### config.mk
export PLATFORM = asap7
export DESIGN_NAME = btn_select_debounce
export DESIGN_NICKNAME = d
export VERILOG_FILES = /design/src/rtl/btn_pkg.sv /design/src/rtl/btn_debounce.sv /design/src/rtl/btn_select_debounce.sv
export SDC_FILE = /design/constraint.sdc
export NUM_CORES = 1
export LEC_CHECK = 0
export BUFFER_PORTS_ARGS = -buffer_cell BUFx2_ASAP7_75t_R
export CAP_MARGIN = 25
export CORE_MARGIN = 1
export CORE_UTILIZATION = 53
export CORNER = TC
export CTS_BUF_LIST = BUFx8_ASAP7_75t_R
export CTS_CLUSTER_SIZE = 25
export DETAILED_ROUTE_END_ITERATION = 10
export PLACE_DENSITY = 0.73
export SYNTH_ARGS = -nofsm -noshare
export SYNTH_HDL_FRONTEND = slang
export SYNTH_SLANG_ARGS = --single-unit
### constraint.sdc
# times in ps, capacitances in fF
create_clock -name clk -period 300 [get_ports clk]
set_clock_uncertainty 10 [all_clocks]
set_input_delay 15 -clock clk [delete_from_list [all_inputs] [get_ports clk]]
set_output_delay 15 -clock clk [all_outputs]
set_load 0.5 [all_outputs]
### src/rtl/btn_pkg.sv
// Shared constants and types for the button select/debounce block.
package btn_pkg;

  // 10 ms at 100 MHz.
  localparam int unsigned DB_CYCLES_10MS = 1_000_000;
  // Short debounce window for simulation.
  localparam int unsigned DB_CYCLES_SIM  = 4;

  localparam int unsigned N_CH_DEFAULT   = 4;

  // Channel index for the default channel count.
  typedef logic [$clog2(N_CH_DEFAULT)-1:0] ch_idx_t;

  // Counter width able to hold 0..db.
  function automatic int unsigned cnt_width(int unsigned db);
    return $clog2(db + 1);
  endfunction

endpackage

### src/rtl/btn_debounce.sv
// Single-channel synchroniser plus stable-count debouncer.
module btn_debounce
  import btn_pkg::*;
#(
  parameter int unsigned SYNC_STAGES = 2,
  parameter int unsigned DB_CYCLES   = DB_CYCLES_10MS
) (
  input  logic clk,
  input  logic rst_n,
  input  logic raw,
  output logic level
);

  localparam int unsigned     CNT_W    = cnt_width(DB_CYCLES);
  localparam logic [CNT_W-1:0] CNT_LAST = CNT_W'(DB_CYCLES - 1);

  logic [SYNC_STAGES-1:0] sync_q;
  logic                   s;
  logic [CNT_W-1:0]       cnt_q, cnt_d;
  logic                   level_q, level_d;

  // Synchroniser chain: raw enters at bit 0, s is the last stage.
  always_ff @(posedge clk or negedge rst_n) begin
    if (!rst_n) begin
      sync_q <= '0;
    end else begin
      sync_q <= {sync_q[SYNC_STAGES-2:0], raw};
    end
  end

  assign s = sync_q[SYNC_STAGES-1];

  // Count consecutive samples that disagree with the level; any agreement restarts.
  always_comb begin
    cnt_d   = cnt_q;
    level_d = level_q;
    if (s == level_q) begin
      cnt_d = '0;
    end else if (cnt_q == CNT_LAST) begin
      level_d = s;
      cnt_d   = '0;
    end else begin
      cnt_d = cnt_q + 1'b1;
    end
  end

  // Debounce state.
  always_ff @(posedge clk or negedge rst_n) begin
    if (!rst_n) begin
      cnt_q   <= '0;
      level_q <= 1'b0;
    end else begin
      cnt_q   <= cnt_d;
      level_q <= level_d;
    end
  end

  assign level = level_q;

endmodule

### src/rtl/btn_select_debounce.sv
// N-channel debounced buttons with a registered runtime channel select,
// producing a clean level and a single-cycle press pulse for the selected channel.
module btn_select_debounce
  import btn_pkg::*;
#(
  parameter  int unsigned N_CH        = 4,
  parameter  int unsigned SYNC_STAGES = 2,
  parameter  int unsigned DB_CYCLES   = DB_CYCLES_10MS,
  localparam int unsigned SEL_W       = $clog2(N_CH)
) (
  input  logic             clk,
  input  logic             rst_n,
  input  logic [N_CH-1:0]  btn_in,
  input  logic [SEL_W-1:0] sel,
  input  logic             sel_load,
  output logic [SEL_W-1:0] cur_sel,
  output logic [N_CH-1:0]  btn_level,
  output logic             out,
  output logic             out_press
);

  // One extra bit so N_CH itself is representable for the range check.
  localparam logic [SEL_W:0] CH_LIMIT = (SEL_W + 1)'(N_CH);

  logic [SEL_W-1:0] cur_sel_q;
  logic [N_CH-1:0]  lvl_d_q;
  logic [N_CH-1:0]  rise;
  logic             out_q, press_q;
  logic             sel_ok;

  for (genvar i = 0; i < N_CH; i++) begin : g_ch
    btn_debounce #(
      .SYNC_STAGES (SYNC_STAGES),
      .DB_CYCLES   (DB_CYCLES)
    ) u_db (
      .clk   (clk),
      .rst_n (rst_n),
      .raw   (btn_in[i]),
      .level (btn_level[i])
    );
  end

  assign rise   = btn_level & ~lvl_d_q;
  assign sel_ok = ({1'b0, sel} < CH_LIMIT);

  // Select, edge history and output registers; outputs use cur_sel before any load.
  always_ff @(posedge clk or negedge rst_n) begin
    if (!rst_n) begin
      cur_sel_q <= '0;
      lvl_d_q   <= '0;
      out_q     <= 1'b0;
      press_q   <= 1'b0;
    end else begin
      lvl_d_q <= btn_level;
      out_q   <= btn_level[cur_sel_q];
      press_q <= rise[cur_sel_q];
      if (sel_load && sel_ok) begin
        cur_sel_q <= sel;
      end
    end
  end

  assign cur_sel   = cur_sel_q;
  assign out       = out_q;
  assign out_press = press_q;

endmodule
Word-level counts from Yosys, hierarchy flattened --
Cells that the tools add are included.
Storage, ports and cells: flip-flop bits (word level) 100, input port bits 9, output and inout port bits 8, word-level logic and storage cells 51
Cells by class: add/sub/neg operators 4, magnitude comparators 1, equal/unequal tests 8, muxes and demuxes 12, bitwise operators 6, reductions and logical operators 4
Operators by type and width (number):
- 2-to-1 mux 20 bit | 8
- adder 20 x 1 -> 20 bit, second input constant | 4
- equality test 20 bit, second input constant | 4
- AND reduction 2 bit | 4
- bitwise AND 4 bit | 1
- binary-select mux 1 bit (select 2 bit) | 2
- equality test 1 bit | 4
- inverter 1 bit | 4
- inverter 4 bit | 1
- less-than comparator 2 x 3 -> 1 bit, second input constant | 1
- 2-to-1 mux 1 bit | 2

Logic depth before layout (Yosys ltp) --
Gate-level depths: netlist of the first run.
depth in word-level cells 4, depth in mapped cells 6, gate-level depth less buffers 4

Hierarchy --
Synthesis of the first run repeated with hierarchy kept, for this count alone.
Second synthesis, totals: cells, all modules 466, area total of the unflattened synthesis 73.614 µm²
By module, submodules not included:
- btn_debounce (g_ch[1].u_db ...) | instances 3, cells each 110, area an instance 17.219 µm², sequential area each 8.719 µm²
- btn_debounce (g_ch[0].u_db) | instances 1, cells each 106, area an instance 17.059 µm², sequential area each 8.719 µm²
- btn_select_debounce | instances 1, cells each 30, area an instance 4.899 µm², sequential area each 3.033 µm²

Worst setup path before layout of the first run --
OpenSTA, ideal clock, no wires.
path kind reg-to-reg, start register g_ch[3].u_db.cnt_q[0], end register g_ch[3].u_db.cnt_q[16], library setup time 21.9 ps, arrival time 269.7 ps, data required time 268.1 ps, slack -1.6 ps, cell stages (with the launch flop) 7, buffers on the path 2, clock period less this slack 301.6 ps, path through DFFASRHQNx1 -> OR5x1 -> BUFx6f -> OR4x1 -> BUFx6f -> OAI21x1 -> AND4x2
Between the ends: word-level cells in the longest chain between the ends 3, elaborated cells on any way between the ends 4, those cells by class add/sub (1); eq/ne (1); mux (2)
RTL lines:
- start, declared | line btn_debounce.sv:19 | logic [CNT_W-1:0] cnt_q, cnt_d;
- start signal, assigned | line btn_debounce.sv:53 | cnt_q <= cnt_d;
- adder 20 x 1 -> 20 bit or equality test 20 bit (tied branches) | line btn_debounce.sv:43, btn_debounce.sv:39
- 2-to-1 mux 20 bit * | line btn_debounce.sv:39 | end else if (cnt_q == CNT_LAST) begin
- 2-to-1 mux 20 bit * | line btn_debounce.sv:37 | if (s == level_q) begin
- net g_ch[3].u_db.cnt_d[16] | line btn_debounce.sv:19
The timed path passes the listed nets; every way through them passes the cells marked *. A chain may end at the register's enable or synchronous reset.

Worst setup path after layout of the first run --
start register g_ch[0].u_db.cnt_q[0], end register g_ch[0].u_db.cnt_q[18]
Between the ends: word-level cells in the longest chain between the ends 3, elaborated cells on any way between the ends 4, those cells by class add/sub (1); eq/ne (1); mux (2)
RTL lines (line):
- start, declared | btn_debounce.sv:19
- start signal, assigned | btn_debounce.sv:53
- adder 20 x 1 -> 20 bit or equality test 20 bit (tied branches) | btn_debounce.sv:43, btn_debounce.sv:39
- 2-to-1 mux 20 bit * | btn_debounce.sv:39
- 2-to-1 mux 20 bit * | btn_debounce.sv:37
- net g_ch[0].u_db.cnt_d[18] | btn_debounce.sv:19
Marked as above.

==> flow_metrics.env, run 1 <==
export IMPL_min_from="sel_load"
export IMPL_area_growth_synth_to_final_pct=18.0
export IMPL_holdPathStages=4
export IMPL_core_um2=136
export IMPL_pwr_share_comb=0.101
export IMPL_pwr_share_seq=0.433
export IMPL_drv_cap=0
export IMPL_whs_endpoint="cur_sel[0]"
export IMPL_synth_seq_cells=100
export IMPL_drcViolationCount=0
export IMPL_drt_wirelength_per_cell_um=1.71
export IMPL_finalCriticalPeriod_ps=284
export IMPL_relSlewSlack=0.549
export IMPL_synth_area_leaders="DFFASRHQNx1, AND3x1, OAI21x1"
export IMPL_groute_usage_overall=0.0823
export IMPL_max_freq_mhz=3530
export IMPL_grt_max_degree=70
export IMPL_crit_type="reg -> reg"
export IMPL_nets=639
export IMPL_ant_nets=0
export IMPL_worst_setup_path_end_kind="register"
export IMPL_power_switching_uw=176
export IMPL_power_static_leakage_nw=58.6
export IMPL_period_share=0.945
export IMPL_final_fill_count=749
export IMPL_cts_resized=0
export IMPL_die_area_um2=190
export IMPL_grt_pass1_wl_um=2090
export IMPL_diodes=0
export IMPL_synth_top_cell_area_share=0.516
export IMPL_clk_latency_ps=56
export IMPL_clock_path_buffers=2
export IMPL_hold_path_class="in -> reg"
export IMPL_sw_frac_of_total=0.316
export IMPL_die_w_um=13.8
export IMPL_synthFlopType="DFFASRHQNx1"
export IMPL_cts_root_buf="BUFx8"
export IMPL_start_util=0.540
export IMPL_r2r_cells=4
export IMPL_start_kind="register"
export IMPL_status="complete, no violations"
export IMPL_io_pin_count=17
export IMPL_cts_hold_fix_buffers=26
export IMPL_r2r_setup_slack_ps=16
export IMPL_row_count=43
export IMPL_crit_fanout=12
export IMPL_viasPerCell=6.77
export IMPL_grt_pass1_vias=4645
export IMPL_p_per_area_nw_per_um2=6440
export IMPL_async_reset_ff_frac=1.00
export IMPL_worstPathRequired_ps=327
export IMPL_p_clk_frac=0.465
export IMPL_cts_sinks=100
export IMPL_rr_startpoint="g_ch[0].u_db.cnt_q[0]"
export IMPL_arrival_ps=311
export IMPL_setup_violations_final=0
export IMPL_cts_setup_buffers=0
export IMPL_first_iter_violations=149
export IMPL_rr_endpoint="g_ch[0].u_db.cnt_q[18]"
export IMPL_hpwl_um=857
export IMPL_vdd_ir_drop_max_mv=3.30
export IMPL_worst_pin_slew_ps=144
export IMPL_cts_buffers=9
export IMPL_vias=4883
export IMPL_final_max_slew_viol_count=0
export IMPL_rsz0062_at_grt="no"
export IMPL_htreeDepth=3
export IMPL_tritoncts="built"
export IMPL_wl_um=1240
export IMPL_power_uw=558
export IMPL_synth_top_area_cell="DFFASRHQNx1"
export IMPL_drive_above_1_share=0.255
export IMPL_clk_pin_slew_worst_paths_ps=20
export IMPL_gp_congestion=0.522
export IMPL_portBuffers=16
export IMPL_synthCells=467
export IMPL_mostFrequentLayoutCells="DFFASRHQNx1, TIEHIx1, INVx1, AND3x1, BUFx2"
export IMPL_syn_area_um2=73.4
export IMPL_power_internal_uw=382
export IMPL_firstDrtPassIters=3
export IMPL_seq_area_frac_synth=0.516
export IMPL_finalHoldViolCount=0
export IMPL_grt_overflow=0
export IMPL_tns_ps=0
export IMPL_dieHeight_um=13.8
export IMPL_yosys_warnings=1
export IMPL_avgSynthCellArea_um2=0.157
export IMPL_ys_types=30
==> worst max path at each step <==
stage | from | cells after the start | slack, ps | end
after CTS | g_ch[2].u_db.cnt_q[2] | 4 | 20 | g_ch[2].u_db.cnt_q[12]
final | g_ch[0].u_db.cnt_q[0] | 4 | 16 | g_ch[0].u_db.cnt_q[18]
after floorplan | g_ch[3].u_db.cnt_q[1] | 6 | 0.2 | g_ch[3].u_db.cnt_q[19]
after global placement | g_ch[0].u_db.cnt_q[0] | 4 | 26 | g_ch[0].u_db.cnt_q[18]
after global routing | g_ch[0].u_db.cnt_q[3] | 4 | 9 | g_ch[0].u_db.cnt_q[15]
after detailed placement | g_ch[1].u_db.cnt_q[5] | 5 | 20 | g_ch[1].u_db.cnt_q[17]
==> layer usage <==
metal	vias up	wire, µm	track usage
M7	-	0	0
M6	0	0	0
M5	0	25	0.0262
M4	22	79	0.0159
M3	183	654	0.172
M2	2808	475	0.188
M1	1870	-	-
==> kinds of logic (layout without fill, tap and decap cells) <==
family	after synthesis	count (layout)	synth area share
simple gates	218	218	0.282
compound gates	69	69	0.118
flops	100	100	0.516
xor+xnor	16	16	0.0349
buf+inv	63	132	0.0483
other cells	1	100	0.000596
==> power by group through the flow <==
stage / Combinational [mW] / Clock [mW] / Sequential (mW)
floorplan: 0.0300 / 0 / 0.249
global placement: 0.0489 / 0 / 0.248
detailed placement: 0.0498 / 0 / 0.248
CTS: 0.0558 / 0.265 / 0.242
global route: 0.0603 / 0.275 / 0.242
finish: 0.0565 / 0.260 / 0.242
==> synthesized netlist by cell type (4+ instances only) <==
cell	n
AND2x2	12
AND3x1	45
AND4x1	10
AND5x1	5
AO21x1	8
AO31x2	4
AOI21x1	7
BUFx2	15
DFFASRHQNx1	100
INVx1	44
NAND2x1	28
NOR2x1	12
NOR3x1	6
OA211x2	10
OA21x2	4
OA31x2	4
OAI21x1	31
OR2x2	21
OR3x1	37
OR4x1	25
OR5x1	11
XNOR2x2	6
XOR2x2	10
==> layout make-up <==
cell class,count,area [µm²],area share
tie,100,4.37,0.0505
inverter,44,1.92,0.0222
clock buffer,10,1.75,0.0202
sequential,100,37.9,0.437
clock inverter,6,0.481,0.00555
tap,86,2.51,0.0289
timing repair buffer,72,5.80,0.0669
multi-input combinational,303,31.9,0.368
==> flip-flops by register name (all words and copies together), names as in the netlist <==
name,cells
g_ch.u_db.sync_q,8
g_ch.u_db.cnt_q,80
cur_sel,2
lvl_d_q,4
out,1
out_press,1
g_ch.u_db.level,4
==> per-stage QoR <==
stage,setup WS [ps],instance area [µm²],util,std cells,hold WS [ps]
5_1_grt,8.83,86.7,0.637,721,8.86
3_3_place_gp,25.6,82.5,0.606,678,10.4
4_1_cts,20.0,86.6,0.637,720,2.51
6_report,16.5,86.7,0.637,721,11.1
3_5_place_dp,19.5,82.5,0.606,678,10.5
2_1_floorplan,0.192,77.8,-,566,-16.2
==> critical path, stage by stage (launching register included) <==
cell	delay, ps
DFFASRHQNx1	66
OR4x1	62
OR3x1	69
OAI21x1	24
OA211x2	30
No activity file was read; power rests on OpenSTA's default activity.
==> inputs of run 2 (changes only) <==
- CTS_BUF_LIST: BUFx8_ASAP7_75t_R -> BUFx4_ASAP7_75t_R BUFx8_ASAP7_75t_R
==> flow_metrics.env, run 2 (same netlist as run 1, synthesis figures left out) <==
export IMPL_status="complete, no violations"
export IMPL_io_pin_count=17
export IMPL_mostFrequentLayoutCells="DFFASRHQNx1, TIEHIx1, BUFx2"
export IMPL_clock_path_buffers=2
export IMPL_final_max_slew_viol_count=0
export IMPL_finalCriticalPeriod_ps=286
export IMPL_min_from="sel[0]"
export IMPL_diodes=0
export IMPL_rr_startpoint="g_ch[0].u_db.cnt_q[0]"
export IMPL_tritoncts="built"
export IMPL_instances_no_fill=727
export IMPL_vdd_ir_drop_max_mv=2.71
export IMPL_row_count=43
export IMPL_p_clk_frac=0.416
export IMPL_p_per_area_nw_per_um2=5910
export IMPL_cts_root_buf="BUFx4"
export IMPL_setup_violations_final=0
export IMPL_dieHeight_um=13.8
export IMPL_drt_wirelength_per_cell_um=1.70
export IMPL_post_place_cells=678
export IMPL_cts_resized=0
export IMPL_r2r_setup_slack_ps=14
export IMPL_drive_above_1_share=0.264
export IMPL_viasPerCell=6.73
export IMPL_gp_congestion=0.522
export IMPL_cts_setup_buffers=0
export IMPL_grt_overflow=0
export IMPL_clk_pin_slew_worst_paths_ps=30
export IMPL_first_iter_violations=111
export IMPL_tns_ps=0
export IMPL_drcViolationCount=0
export IMPL_hold_path_class="in -> reg"
export IMPL_wl_um=1240
export IMPL_whs_endpoint="cur_sel[0]"
export IMPL_max_freq_mhz=3500
export IMPL_pwr_share_seq=0.471
export IMPL_core_um2=136
export IMPL_vias=4896
export IMPL_firstDrtPassIters=3
export IMPL_regMostFlops="g_ch.u_db.cnt_q"
export IMPL_nets=645
export IMPL_worst_setup_path_end_kind="register"
export IMPL_cts_sinks=100
export IMPL_crit_fanout=12
export IMPL_relSlewSlack=0.558
export IMPL_area_growth_synth_to_final_pct=17.8
export IMPL_drv_cap=0
export IMPL_hpwl_um=857
export IMPL_period_share=0.953
export IMPL_sw_frac_of_total=0.337
export IMPL_clk_latency_ps=67
export IMPL_pwr_share_comb=0.113
export IMPL_power_switching_uw=172
export IMPL_power_internal_uw=339
export IMPL_power_static_leakage_nw=58.0
export IMPL_grt_pass1_wl_um=2090
export IMPL_finalHoldViolCount=0
export IMPL_worst_pin_slew_ps=141
export IMPL_cts_buffers=9
export IMPL_crit_type="reg -> reg"
export IMPL_die_area_um2=190
export IMPL_ant_nets=0
export IMPL_groute_usage_overall=0.0825
export IMPL_arrival_ps=325
export IMPL_rr_endpoint="g_ch[0].u_db.cnt_q[18]"
export IMPL_portBuffers=16
export IMPL_r2r_cells=4
export IMPL_top_regs="g_ch.u_db.cnt_q x80, g_ch.u_db.sync_q x8"
export IMPL_grt_max_degree=70
export IMPL_worstPathRequired_ps=339
export IMPL_start_kind="register"
export IMPL_holdPathStages=5
export IMPL_die_w_um=13.8
export IMPL_rsz0062_at_grt="no"
export IMPL_start_util=0.540
export IMPL_largest_register_ffs=80
export IMPL_grt_pass1_vias=4659
export IMPL_htreeDepth=3
-- run 2: cell types whose count changed in the layout (fill, tap and decap cells not counted) --
cell   previous run  this run
BUFx2            42        48
BUFx4             0        10
BUFx8            10         1
INVx1            45        44
-- run 2: layout make-up --
class,instances,area [µm²]
Clock inverter,5,0.437
Tap cell,86,2.51
Fill cell,754,49.5
Sequential cell,100,37.9
Clock buffer,11,1.20
Timing Repair Buffer,78,6.24
Multi-Input combinational cell,303,31.9
Inverter,44,1.92
Tie cell,100,4.37
-- run 2: repair_timing --
action	4_1_cts	5_1_grt
endpoints found under the hold margin	37	3
hold buffers	30	3
setup endpoints to repair	0	0
-- run 2: worst max-delay path: stages, from the launching register on --
cell	delay, ps
DFFASRHQNx1	69
OR4x1	62
OR3x1	69
OAI21x1	24
OA211x2	30
-- run 2: stage by stage --
stage                     area (µm²)  setup slack [ps]  hold slack (ps)  power (mW)   util
after floorplan                 77.8             0.192            -16.2       0.279      -
after global routing            86.5              6.40             2.00       0.530  0.636
final                           86.5              14.0             6.20       0.511  0.636
after global placement          82.5              25.6             10.4       0.297  0.606
after CTS                       86.3              18.2            0.179       0.515  0.634
after detailed placement        82.5              19.5             10.5       0.298  0.606
-- run 2: power by group through the flow --
stage               registers, mW  logic [mW]  clock network (mW)
floorplan                   0.249      0.0300                   0
global placement            0.248      0.0489                   0
detailed placement          0.248      0.0498                   0
CTS                         0.240      0.0566               0.218
global route                0.241      0.0616               0.227
finish                      0.241      0.0578               0.213
-- run 2: worst max-delay path by stage --
stage	start	endpoint	cells after the start
2_1_floorplan	g_ch[3].u_db.cnt_q[1]	g_ch[3].u_db.cnt_q[19]	6
3_3_place_gp	g_ch[0].u_db.cnt_q[0]	g_ch[0].u_db.cnt_q[18]	4
4_1_cts	g_ch[2].u_db.cnt_q[2]	g_ch[2].u_db.cnt_q[12]	4
5_1_grt	g_ch[0].u_db.cnt_q[3]	g_ch[0].u_db.cnt_q[15]	4
6_report	g_ch[0].u_db.cnt_q[0]	g_ch[0].u_db.cnt_q[18]	4
3_5_place_dp	g_ch[1].u_db.cnt_q[5]	g_ch[1].u_db.cnt_q[17]	5
-- run 2: layer usage --
| layer | GRT usage | vias to the layer above | routed length (µm) |
|---|---|---|---|
| M7 | 0 | - | 0 |
| M2 | 0.188 | 2799 | 476 |
| M3 | 0.172 | 191 | 653 |
| M5 | 0.0277 | 0 | 26 |
| M6 | 0 | 0 | 0 |
| M4 | 0.0153 | 24 | 79 |
| M1 | - | 1882 | - |
